File: src/rtl/datapath_core.sv
// 16-bit RISC datapath: 8-entry register file, A/B operand registers, shifter on B,
// operand muxes, 4-function ALU, result register C and registered zero flag.
module datapath_core #(
    parameter int unsigned DATA_W = 16
) (
    input  logic              clk,
    input  logic              rst_n,
    input  logic [DATA_W-1:0] datapath_in,
    input  logic              vsel,
    input  logic [2:0]        writenum,
    input  logic              write,
    input  logic [2:0]        readnum,
    input  logic              loada,
    input  logic              loadb,
    input  logic [1:0]        shift,
    input  logic              asel,
    input  logic              bsel,
    input  logic [1:0]        ALUop,
    input  logic              loadc,
    input  logic              loads,
    output logic              status,
    output logic [DATA_W-1:0] datapath_out
);

    localparam int unsigned IMM_W = 5;
    localparam int unsigned NREG  = 8;

    logic [DATA_W-1:0] rf_q [NREG];
    logic [DATA_W-1:0] a_q, b_q, c_q;
    logic              status_q;

    logic [DATA_W-1:0] data_in_c;
    logic [DATA_W-1:0] data_out_c;
    logic [DATA_W-1:0] b_shift_c;
    logic [DATA_W-1:0] ain_c, bin_c;
    logic [DATA_W-1:0] alu_c;
    logic              zero_c;

    assign data_in_c  = vsel ? datapath_in : c_q;
    assign data_out_c = rf_q[readnum];

    // Shifter on B
    always_comb begin
        b_shift_c = b_q;
        unique case (shift)
            2'b00: b_shift_c = b_q;
            2'b01: b_shift_c = {b_q[DATA_W-2:0], 1'b0};
            2'b10: b_shift_c = {1'b0, b_q[DATA_W-1:1]};
            2'b11: b_shift_c = {b_q[DATA_W-1], b_q[DATA_W-1:1]};
            default: b_shift_c = b_q;
        endcase
    end

    assign ain_c = asel ? '0 : a_q;
    assign bin_c = bsel ? DATA_W'(datapath_in[IMM_W-1:0]) : b_shift_c;

    always_comb begin
        alu_c = '0;
        unique case (ALUop)
            2'b00: alu_c = ain_c + bin_c;
            2'b01: alu_c = ain_c - bin_c;
            2'b10: alu_c = ain_c & bin_c;
            2'b11: alu_c = ~bin_c;
            default: alu_c = '0;
        endcase
    end

    assign zero_c = (alu_c == '0);

    // Register file; reads are combinational so same-edge loads see the old value
    always_ff @(posedge clk or negedge rst_n) begin
        if (!rst_n) begin
            for (int i = 0; i < int'(NREG); i++) begin
                rf_q[i] <= '0;
            end
        end else if (write) begin
            rf_q[writenum] <= data_in_c;
        end
    end

    always_ff @(posedge clk or negedge rst_n) begin
        if (!rst_n) begin
            a_q      <= '0;
            b_q      <= '0;
            c_q      <= '0;
            status_q <= 1'b0;
        end else begin
            if (loada) a_q      <= data_out_c;
            if (loadb) b_q      <= data_out_c;
            if (loadc) c_q      <= alu_c;
            if (loads) status_q <= zero_c;
        end
    end

    assign status       = status_q;
    assign datapath_out = c_q;

endmodule

File: config.mk
export PLATFORM = ihp-sg13g2
export DESIGN_NAME = datapath_core
export DESIGN_NICKNAME = d
export VERILOG_FILES = /design/src/rtl/datapath_core.sv
export SDC_FILE = /design/constraint.sdc
export NUM_CORES = 1
export LEC_CHECK = 0
export ABC_CLOCK_PERIOD_IN_PS = 7200
export BUFFER_PORTS_ARGS = -buffer_cell sg13g2_buf_4
export CAP_MARGIN = 20
export CORE_ASPECT_RATIO = 1.25
export CORE_MARGIN = 24
export CORE_UTILIZATION = 36
export DETAILED_ROUTE_END_ITERATION = 10
export HOLD_SLACK_MARGIN = 0.02
export PLACE_DENSITY = 0.63
export SLEW_MARGIN = 20
export SYNTH_ARGS = -nofsm -noshare
export SYNTH_HDL_FRONTEND = slang
export SYNTH_SLANG_ARGS = --single-unit
File: constraint.sdc
create_clock -name clk -period 7.2 [get_ports clk]
set_input_delay 1.44 -clock clk [delete_from_list [all_inputs] [get_ports clk]]
set_output_delay 1.44 -clock clk [all_outputs]
set_load 0.01 [all_outputs]
; Word-level counts from Yosys, hierarchy flattened
; Index checks and enable logic that the tools add are counted.
; Widths: inputs -> output; s select.
[word_totals]
regBits = 177
inputBits = 36
out_inout_bits = 17
[classes]
addsub = 2
magnitude_cmp = 3
n_bitwise = 4
eq_ne = 6
reduce_logical = 4
mux = 11
[ops]
columns = operator, n
row1 = $bwmux 128, 1
row2 = $pmux 16 s4, 2
row3 = $mux 16, 6
row4 = $bmux 16 s3, 1
row5 = $demux 16 s3, 1
row6 = $add 16x16->16, 1
row7 = $and 16x16->16, 1
row8 = $logic_not 16->1, 1
row9 = $not 16->16, 1
row10 = $sub 16x16->16, 1
row11 = $eq 2x2->1 const B, 4
row12 = $ge 4x4->1 const B, 2
row13 = $not 3->4, 2
row14 = $eq 2x1->1 const B, 2
row15 = $logic_not 2->1, 2
row16 = $lt 4x1->1 const B, 1
row17 = $logic_and 1x1->1, 1

; Longest topological paths before layout
; Gate-level depths: netlist of the first run.
[depth]
word_depth = 6
mapped_depth = 19
mapped_depth_nobuf = 14

; Worst setup path after synthesis of the first run
; No wires, ideal clock.
[synth_timing]
path_kind = input port to flip-flop
start = in shift[0]
end = reg status_q, in the netlist status
path_slack_ns = 3.553
arrival_time_ns = 3.518
path_buffers = 3
stages = 17
required_time_ns = 7.071
setup_time_ns = 0.129
cell_sequence = buf_8 buf_8 buf_4 mux2_1 o21ai_1 a21oi_1 or4_1 or4_1 o21ai_1 xnor2_1 xnor2_1 a21oi_1 a221oi_1 or4_1 and4_1 nand4_1 o21ai_1
[synth_between]
elab_chain_cells = 6
[synth_lines]
columns = item, line_no
row1 = "start, declared", 15  ; input logic [1:0] shift,
row2 = "$eq 2x2->1, or another cell as far along", 45  ; unique case (shift)
row3 = $pmux 16 s4 (*), 45
row4 = $mux 16 (*), 55  ; assign bin_c = bsel ? DATA_W'(datapath_in[IMM_W-1:0]) : b_shift_c;
row5 = "$sub 16x16->16, or another cell as far along", 61  ; 2'b01: alu_c = ain_c - bin_c;
row6 = $pmux 16 s4 (*), 59  ; unique case (ALUop)
row7 = $logic_not 16->1 (*), 68  ; assign zero_c = (alu_c == '0);
row8 = "end signal, assigned", 91  ; if (loads) status_q <= zero_c;
row9 = "end, declared", 30  ; logic status_q;
; Mark *: on every way between the ends. The rest lies on a longest branch, timed or not.
; A chain may end at the register's enable or synchronous reset.

; Worst setup path after layout of the first run
[layout_timing]
start = in bsel
end = reg status_q, in the netlist status
[layout_between]
elab_chain_cells = 4
[layout_lines]
columns = item, line_no
row1 = "start, declared", 17  ; input logic bsel,
row2 = $mux 16 (*), 55
row3 = "$sub 16x16->16, or another cell as far along", 61
row4 = $pmux 16 s4 (*), 59
row5 = $logic_not 16->1 (*), 68
; Marks and branches as above.

==> summary.txt, run 1 <==
GRT
  • Global-route congestion overflow total: 0
  • Vias in the first global route: 9004
  • Antenna violations before repair: 0
  • Global router's overall resource usage: 6.88%
  • Global-route wire length before repair: 62800 um
  • Maximum number of pins on one net before global-route repair: 17

CTS
  • Clock sink count: 177
  • H-tree lvl count: 5
  • Clock buffer count from CTS: 49
  • Clock Path Buffers: 3
  • Hold-fix buffers at CTS: 0
  • Post-CTS setup buffer count: 0
  • Worst-Skew Late Latency: 0.37 ns
  • Root cell of the clock tree: buf_8
  • Clock input transition at the sequential cells of the worst setup and hold paths: 0.03 ns
  • Clock tree from TritonCTS: done
  • Number of instances resized during post-cts repair: 0

Route
  • Residual antenna-violating net count after detailed routing: 0
  • Overall routed net length: 40500 um
  • Routed wire length on Metal4: 1770 um
  • Length of routed Metal3 wiring: 15900 um
  • Number of design-rule violations left by the first detailed-router iteration: 631
  • # DRC: 0
  • Number of vias in the routed layout: 9038
  • Routed WL per cell: 31.0 um
  • Routed Metal2 length: 22800 um
  • Topmost layer with routed signal wires: Metal5
  • First drt pass iteration count: 5
  • Ratio of routed vias to standard cells: 6.93

Timing
  • Final setup violation count: 0
  • Max frequency: 243 MHz
  • Max-fanout violation count: 1
  • Tightest hold margin: 0.281 ns
  • Final critical-path required period: 4.11 ns
  • Max-slew violation count: 0
  • Worst Skew: 0.00533 ns
  • Count of final hold-check violations: 0
  • Max_slew headroom: 80.6%
  • Worst-case setup margin in the final layout: 3.09 ns
  • Final Cycle Share: 57.1%
  • RSZ-0062 raised after global routing: false
  • Slew @ Worst Pin: 0.486 ns
  • Setup TNS Final: 0 ns

Final layout
  • Count of nets after finishing: 1327
  • Area occupied by registers: 8670 um^2
  • Count of non-filler cells in the finished layout: 1304
  • Share of cells above drive strength 1: 8.28%
  • Layout overhead on the synthesized area: 12.4%
  • Diode count: 0
  • Filler Cells Inserted: 3210
  • Combined area of the multi-input logic cells: 9520 um^2
  • Final core utilization: 41.2%
  • Fin area: 21500 um^2

Synthesis
  • Netlist area before placement: 19100 um^2
  • Syn Area/Cell: 16.4 um^2
  • YS warnings: 1
  • Part of the Yosys area used for sequential elements: 45.4%
  • Cells taking the most area after synthesis: dfrbpq_1, a21oi_1, mux4_1
  • Number of synthesized register bits: 177
  • Library cell occupying the most area in the post-synthesis netlist: dfrbpq_1
  • Most common cell in the netlist: dfrbpq_1
  • Post-synth top cells: dfrbpq_1, nor2_1, a21oi_1
  • Post-Synthesis Cells: 1164
  • Syn Nets: 1200
  • Area share of the leading cell type in the synthesized netlist: 45.4%
  • Flip-flop cell with the highest count after synthesis: dfrbpq_1
  • Count of cell types in the netlist: 36

Power
  • Cell leakage power: 2040 nW
  • Final Total Pwr: 3.44 mW
  • Pwr per Cell Area: 160 nW/um^2
  • Peak supply drop: 0.00186 V

Setup path
  • Startpoint kind of the worst setup timing path: input port
  • Endpoint kind of the worst setup timing path: flop
  • Critical path data arrival time: 4.36 ns
  • Cells along the critical path: buf_4, nor2_2, nand3_1, a22oi_1, buf_1, nor2_1, xnor2_1, a221oi_1, o21ai_1, a221oi_1, o21ai_1, a221oi_1, or2_1, mux2_1, nand4_1, o21ai_1
  • CP max stage cell: a221oi_1
  • Highest fanout seen on the critical path: 8
  • Category of the critical setup timing path: in2reg
  • Worst stage delay on the critical path: 0.46 ns
  • Total buffers and inverters traversed by the critical path: 2
  • Kind of cell with the highest combined delay on the critical path: compound AO/OA/AOI/OAI gates
  • Worst EP required: 7.44 ns

Place
  • Placed Area: 19900 um^2
  • Number of instances in the placed design: 1240
  • HPWL Detailed: 31900 um
  • Post-Place Setup Slack: 2.75 ns
  • Quantity of I/O buffers inserted on ports: 52
  • Final Wtd Congestion: 0.487

Die
  • Chip width: 254 um
  • Floorplan row count: 67
  • Initial Util: 36.6%
  • Die Outline Area: 77600 um^2
  • Placeable core region: 52200 um^2
  • Vertical extent of the die: 306 um
  • Tapcell count: 0
  • Num ports: 53

Flow run
  • Max-capacitance violation count: 0

Hold path
  • Class of the worst hold path: reg2reg

Run status
  • Violations in the final reports: fanout limit
  • Status: finished, violations left
==> cell usage in the layout, fill, tap and decap left out, drive strengths merged, types with 20 or more instances in the layout <==
cell type and instances:
nor3 20, xnor2 31, a221oi 20, nand2 118, nand2b 25, inv 34, nor2 145, nor2b 34
mux2 63, nand3 29, mux4 32, a21oi 137, dfrbpq 177, buf 218, o21ai 116
==> worst paths after layout <==
kind / to / start / cells past startpoint / slack, ns
max: status / bsel / 16 / 3.09
min: rf_q[9] / rf_q[9] / 2 / 0.28
max reg2reg: status / b_q[1] / 15 / 4.09
min reg2reg: rf_q[9] / rf_q[9] / 2 / 0.28
max in group asynchronous: rf_q[48] / rst_n / 5 / 4.84
min in group asynchronous: rf_q[120] / rst_n / 1 / 1.28
==> flip-flops by register name, summed over array words and instances (netlist names) <==
signal        count
status            1
a_q              16
b_q              16
datapath_out     16
rf_q            128
==> power by group <==
part           switching, mW  total [mW]  internal, mW
clock                  0.318       0.985         0.665
combinational          0.363       0.683         0.320
sequential             0.113        1.77          1.66
==> logic make-up after synthesis <==
family                 count (synthesis)  share of synthesized area (%)
XOR/XNOR                              35                           2.66
buffers and inverters                112                           4.81
AO/OA/AOI/OAI                        305                           15.5
flip-flops                           177                           45.4
AND/OR/NAND/NOR                      440                           19.3
multiplexers                          95                           12.4
==> metal layers <==
metal	up-vias	GRT usage, %
Metal5	-	0
Metal3	224	9.65
Metal1	4542	-
Metal2	4270	18.6
Metal4	2	0.261
==> cell type report <==
class / instances / share of cell area (%)
clock buffer: 49 / 7.00
clock inverter: 15 / 0.380
inverter: 19 / 0.481
multi-input combinational: 875 / 44.3
sequential: 177 / 40.4
timing repair buffer: 169 / 7.47
==> worst register-to-register path, stage delays in order, from the launching register on <==
cell      delay (ns)
dfrbpq_1        0.20
nand2b_1        0.05
nand3_1         0.22
a22oi_1         0.27
buf_1           0.21
nor2_1          0.07
xnor2_1         0.15
a221oi_1        0.24
o21ai_1         0.17
a221oi_1        0.46
o21ai_1         0.28
a221oi_1        0.21
or2_1           0.13
mux2_1          0.12
nand4_1         0.11
o21ai_1         0.10
(Power assumes the default switching activity.)
==> inputs of run 2 (changes only) <==
--- a/config.mk
+++ b/config.mk
@@ -5,7 +5,8 @@
 export SDC_FILE = /design/constraint.sdc
 export NUM_CORES = 1
 export LEC_CHECK = 0
-export ABC_CLOCK_PERIOD_IN_PS = 7200
+export ABC_AREA = 1
+export ABC_CLOCK_PERIOD_IN_PS = 4019
 export BUFFER_PORTS_ARGS = -buffer_cell sg13g2_buf_4
 export CAP_MARGIN = 20
 export CORE_ASPECT_RATIO = 1.25
@@ -13,7 +14,7 @@
 export CORE_UTILIZATION = 36
 export DETAILED_ROUTE_END_ITERATION = 10
 export HOLD_SLACK_MARGIN = 0.02
-export PLACE_DENSITY = 0.63
+export PLACE_DENSITY = 0.64
 export SLEW_MARGIN = 20
 export SYNTH_ARGS = -nofsm -noshare
 export SYNTH_HDL_FRONTEND = slang
==> constraint.sdc (replaced) <==
create_clock -name clk -period 4.02 [get_ports clk]
set_input_delay 0.804 -clock clk [delete_from_list [all_inputs] [get_ports clk]]
set_output_delay 0.804 -clock clk [all_outputs]
set_load 0.01 [all_outputs]
==> run 2 against run 1 <==
Effect of this change: the run still ends with fanout limit unresolved; clock power grew 80%; via count fell by 4.7%; synthesized area is 5.5% lower; global-route usage shrank 0.26 points; cell count is 3.5% higher; highest routed layer is now Metal4; register-to-register slack got worse by 2.6 ns; critical path depth up 11; sequential share of layout area increased by 2.0 points; core utilization up 0.39 points.
==> summary.txt, run 2 <==
Run status
  • Status: finished, violations left
  • Violations in the final reports: fanout limit

Timing
  • Tightest hold margin: 0.303 ns (+0.0220 ns)
  • RSZ-0062 raised after global routing: false
  • Worst Skew: 0.00531 ns (-0.0000197 ns)
  • Final setup violation count: 0 (unchanged)
  • Max frequency: 329 MHz
  • Max_slew headroom: 62.0% (-19 points)
  • Max-slew violation count: 0 (unchanged)
  • Setup TNS Final: 0 ns (unchanged)
  • Final critical-path required period: 3.04 ns
  • Max-fanout violation count: 1 (unchanged)
  • Final Cycle Share: 75.6%
  • Count of final hold-check violations: 0 (unchanged)
  • Slew @ Worst Pin: 0.952 ns (+0.466 ns)

Place
  • Final Wtd Congestion: 0.492 (+1.0%)
  • Quantity of I/O buffers inserted on ports: 52 (unchanged)
  • HPWL Detailed: 28900 um (-9.3%)
  • Placed Area: 18900 um^2 (-5.2%)

CTS
  • Clock input transition at the sequential cells of the worst setup and hold paths: 0.03 ns (about the same)
  • Clock tree from TritonCTS: done
  • Clock sink count: 177 (unchanged)
  • Post-CTS setup buffer count: 0 (unchanged)
  • Number of instances resized during post-cts repair: 0 (unchanged)
  • H-tree lvl count: 5 (unchanged)
  • Root cell of the clock tree: buf_8
  • Clock Path Buffers: 3 (unchanged)
  • Clock buffer count from CTS: 49 (unchanged)
  • Worst-Skew Late Latency: 0.37 ns (about the same)
  • Hold-fix buffers at CTS: 0 (unchanged)

Synthesis
  • Combinational family with the most area after synthesis: compound AO/OA/AOI/OAI gates
  • Cells taking the most area after synthesis: dfrbpq_1, o21ai_1, nand2_1
  • Syn Area/Cell: 14.9 um^2 (-9.1%)
  • Syn Nets: 1246 (+3.8%)
  • Part of the Yosys area used for sequential elements: 48.1% (+2.7 points)
  • YS warnings: 1 (unchanged)
  • Area share of xor/xnor cells in the synthesized design: 1.85% (-0.81 points)
  • Library cell occupying the most area in the post-synthesis netlist: dfrbpq_1
  • Netlist area before placement: 18000 um^2 (-5.5%)
  • Mux contribution to synthesized area: 7.04% (-5.3 points)
  • Number of synthesized register bits: 177 (unchanged)
  • Count of cell types in the netlist: 31 (-14%)
  • Most common cell in the netlist: o21ai_1
  • Share of synthesized cell area in and, or, nand and nor gates: 17.3% (-2.0 points)
  • Flip-flop cell with the highest count after synthesis: dfrbpq_1
  • Area share of the leading cell type in the synthesized netlist: 48.1% (+2.7 points)
  • Post-Synthesis Cells: 1210 (+4.0%)
  • Post-synth top cells: o21ai_1, nand2_1, dfrbpq_1
  • Compound-cell area share of the yosys netlist: 17.8% (+2.3 points)

Setup path
  • Highest fanout seen on the critical path: 8 (unchanged)
  • Startpoint kind of the worst setup timing path: input port
  • Critical path data arrival time: 3.30 ns (-1.06 ns)
  • R2R setup slack: 1.49 ns (-2.60 ns)
  • Endpoint kind of the worst setup timing path: flop
  • Worst EP required: 4.28 ns (-3.16 ns)
  • Category of the critical setup timing path: in2reg

Power
  • Sequential Power Share: 54.0% (+2.5 points)
  • Internal portion of total power: 4.43 mW (+68%)
  • Share of total power in combinational logic: 14.4% (-5.5 points)
  • Sw power: 1.17 mW (+47%)
  • Pwr per Cell Area: 274 nW/um^2 (+71%)
  • Cell leakage power: 1910 nW (-6.7%)
  • Peak supply drop: 0.00320 V (+72%)
  • Final Total Pwr: 5.60 mW (+63%)
  • Switching share of total power: 20.8% (-2.3 points)
  • Proportion of power drawn by the clock network: 31.6% (+2.9 points)

Final layout
  • Final core utilization: 41.6% (+0.39 points)
  • Most flops, register: rf_q
  • Flip-flop count of the largest register, all copies and words added: 128 (unchanged)
  • Count of nets after finishing: 1372 (+3.4%)
  • Diode count: 0 (unchanged)
  • Share of cells above drive strength 1: 11.3% (+3.0 points)
  • Fin area: 20400 um^2 (-4.8%)
  • Commonest non-fill, non-tap cells in the layout: o21ai_1, nand2_1, dfrbpq_1
  • Layout overhead on the synthesized area: 13.3%
  • Most common cell after layout, fill and taps aside: o21ai_1

Route
  • Routed Metal2 length: 21100 um (-7.5%)
  • First drt pass iteration count: 6 (+1)
  • Routed WL per cell: 27.5 um (-11%)
  • Number of vias in the routed layout: 8609 (-4.7%)
  • Number of design-rule violations left by the first detailed-router iteration: 467 (-26%)
  • Routed wire length on Metal4: 1310 um (-26%)
  • Ratio of routed vias to standard cells: 6.38 (-7.9%)
  • Residual antenna-violating net count after detailed routing: 0 (unchanged)
  • Length of routed Metal3 wiring: 14700 um (-7.5%)
  • # DRC: 0 (unchanged)
  • Overall routed net length: 37100 um (-8.3%)

GRT
  • Antenna violations before repair: 0 (unchanged)
  • Maximum number of pins on one net before global-route repair: 17 (unchanged)
  • Vias in the first global route: 8472 (-5.9%)
  • Global router's overall resource usage: 6.62% (-0.26 points)
  • Global-route congestion overflow total: 0 (unchanged)
  • Global-route wire length before repair: 57600 um (-8.2%)

Die
  • Die Outline Area: 74100 um^2 (-4.6%)
  • Vertical extent of the die: 298 um (-2.4%)
  • Placeable core region: 49200 um^2 (-5.7%)
  • Tapcell count: 0 (unchanged)
  • Initial Util: 36.7% (+0.059 points)
  • Chip width: 248 um (-2.3%)
  • Floorplan row count: 65 (-3.0%)
  • Num ports: 53 (unchanged)

Hold path
  • Class of the worst hold path: reg2reg

Flow run
  • Max-capacitance violation count: 0 (unchanged)
## run 2: cell families after synthesis
group                     after synthesis
AOI/OAI and AO/OA                     347
xor gates and xnor gates               23
buffers and inverters                 210
DFF                                   177
muxes                                  70
and+or+nand+nor                       383
## run 2: per-stage QoR
step                      setup WS (ns)  std cells
after global placement            0.676       1285
after floorplan                    1.26       1210
after CTS                          1.04       1349
after detailed placement          0.639       1285
final                             0.981       1349
after global routing              0.753       1349
## run 2: area by class of cell
| type | count | area (um^2) |
|---|---|---|
| clock buffers | 49 | 1500 |
| clock inverters | 15 | 81.6 |
| fillers | 3062 | 28700 |
| inverters | 121 | 682 |
| multi-input cells | 823 | 7940 |
| flip-flops and latches | 177 | 8670 |
| repair buffers | 164 | 1570 |
## run 2: worst paths after layout
path,end,from,cells after the start
min,rf_q[104],rf_q[104],2
min in group asynchronous,datapath_out[14],rst_n,1
max,status,shift[1],27
max in group asynchronous,rf_q[30],rst_n,6
min reg2reg,rf_q[104],rf_q[104],2
max reg2reg,status,b_q[2],25
## run 2: power groups by stage
stage | sequential [mW] | combinational, mW | clock (mW)
global route | 3.05 | 0.907 | 1.86
CTS | 3.02 | 0.812 | 1.78
floorplan | 3.01 | 0.564 | 0
finish | 3.02 | 0.809 | 1.77
detailed placement | 3.04 | 0.804 | 0
global placement | 3.03 | 0.791 | 0
## run 2: critical path: stages
cell and delay [ns]:
buf_4 0.08, buf_1 0.14, nor2_2 0.17, a22oi_1 0.10, a21oi_2 0.13, inv_1 0.09
nand2_1 0.07, nand2_1 0.05, nand2_1 0.05, nand2_1 0.08, xnor2_1 0.15, nand2_1 0.06
nand2_1 0.09, xor2_1 0.12, a22oi_1 0.22, nand4_1 0.16, nor2_1 0.14, nand2_1 0.07
nor2_1 0.06, nand2_1 0.06, nor2_1 0.06, nand2_1 0.06, nor2_2 0.06, nand2_1 0.06
nor2_1 0.07, nand2_1 0.07, nand2_1 0.03
## run 2: per-layer routing
| layer | global-route usage [%] | vias to the layer above | part of all wire, % |
|---|---|---|---|
| Metal2 | 18.2 | 3995 | 57 |
| Metal5 | 0 | - | 0 |
| Metal3 | 9.21 | 214 | 40 |
| Metal1 | - | 4400 | - |
| Metal4 | 0.0291 | 0 | 3.5 |
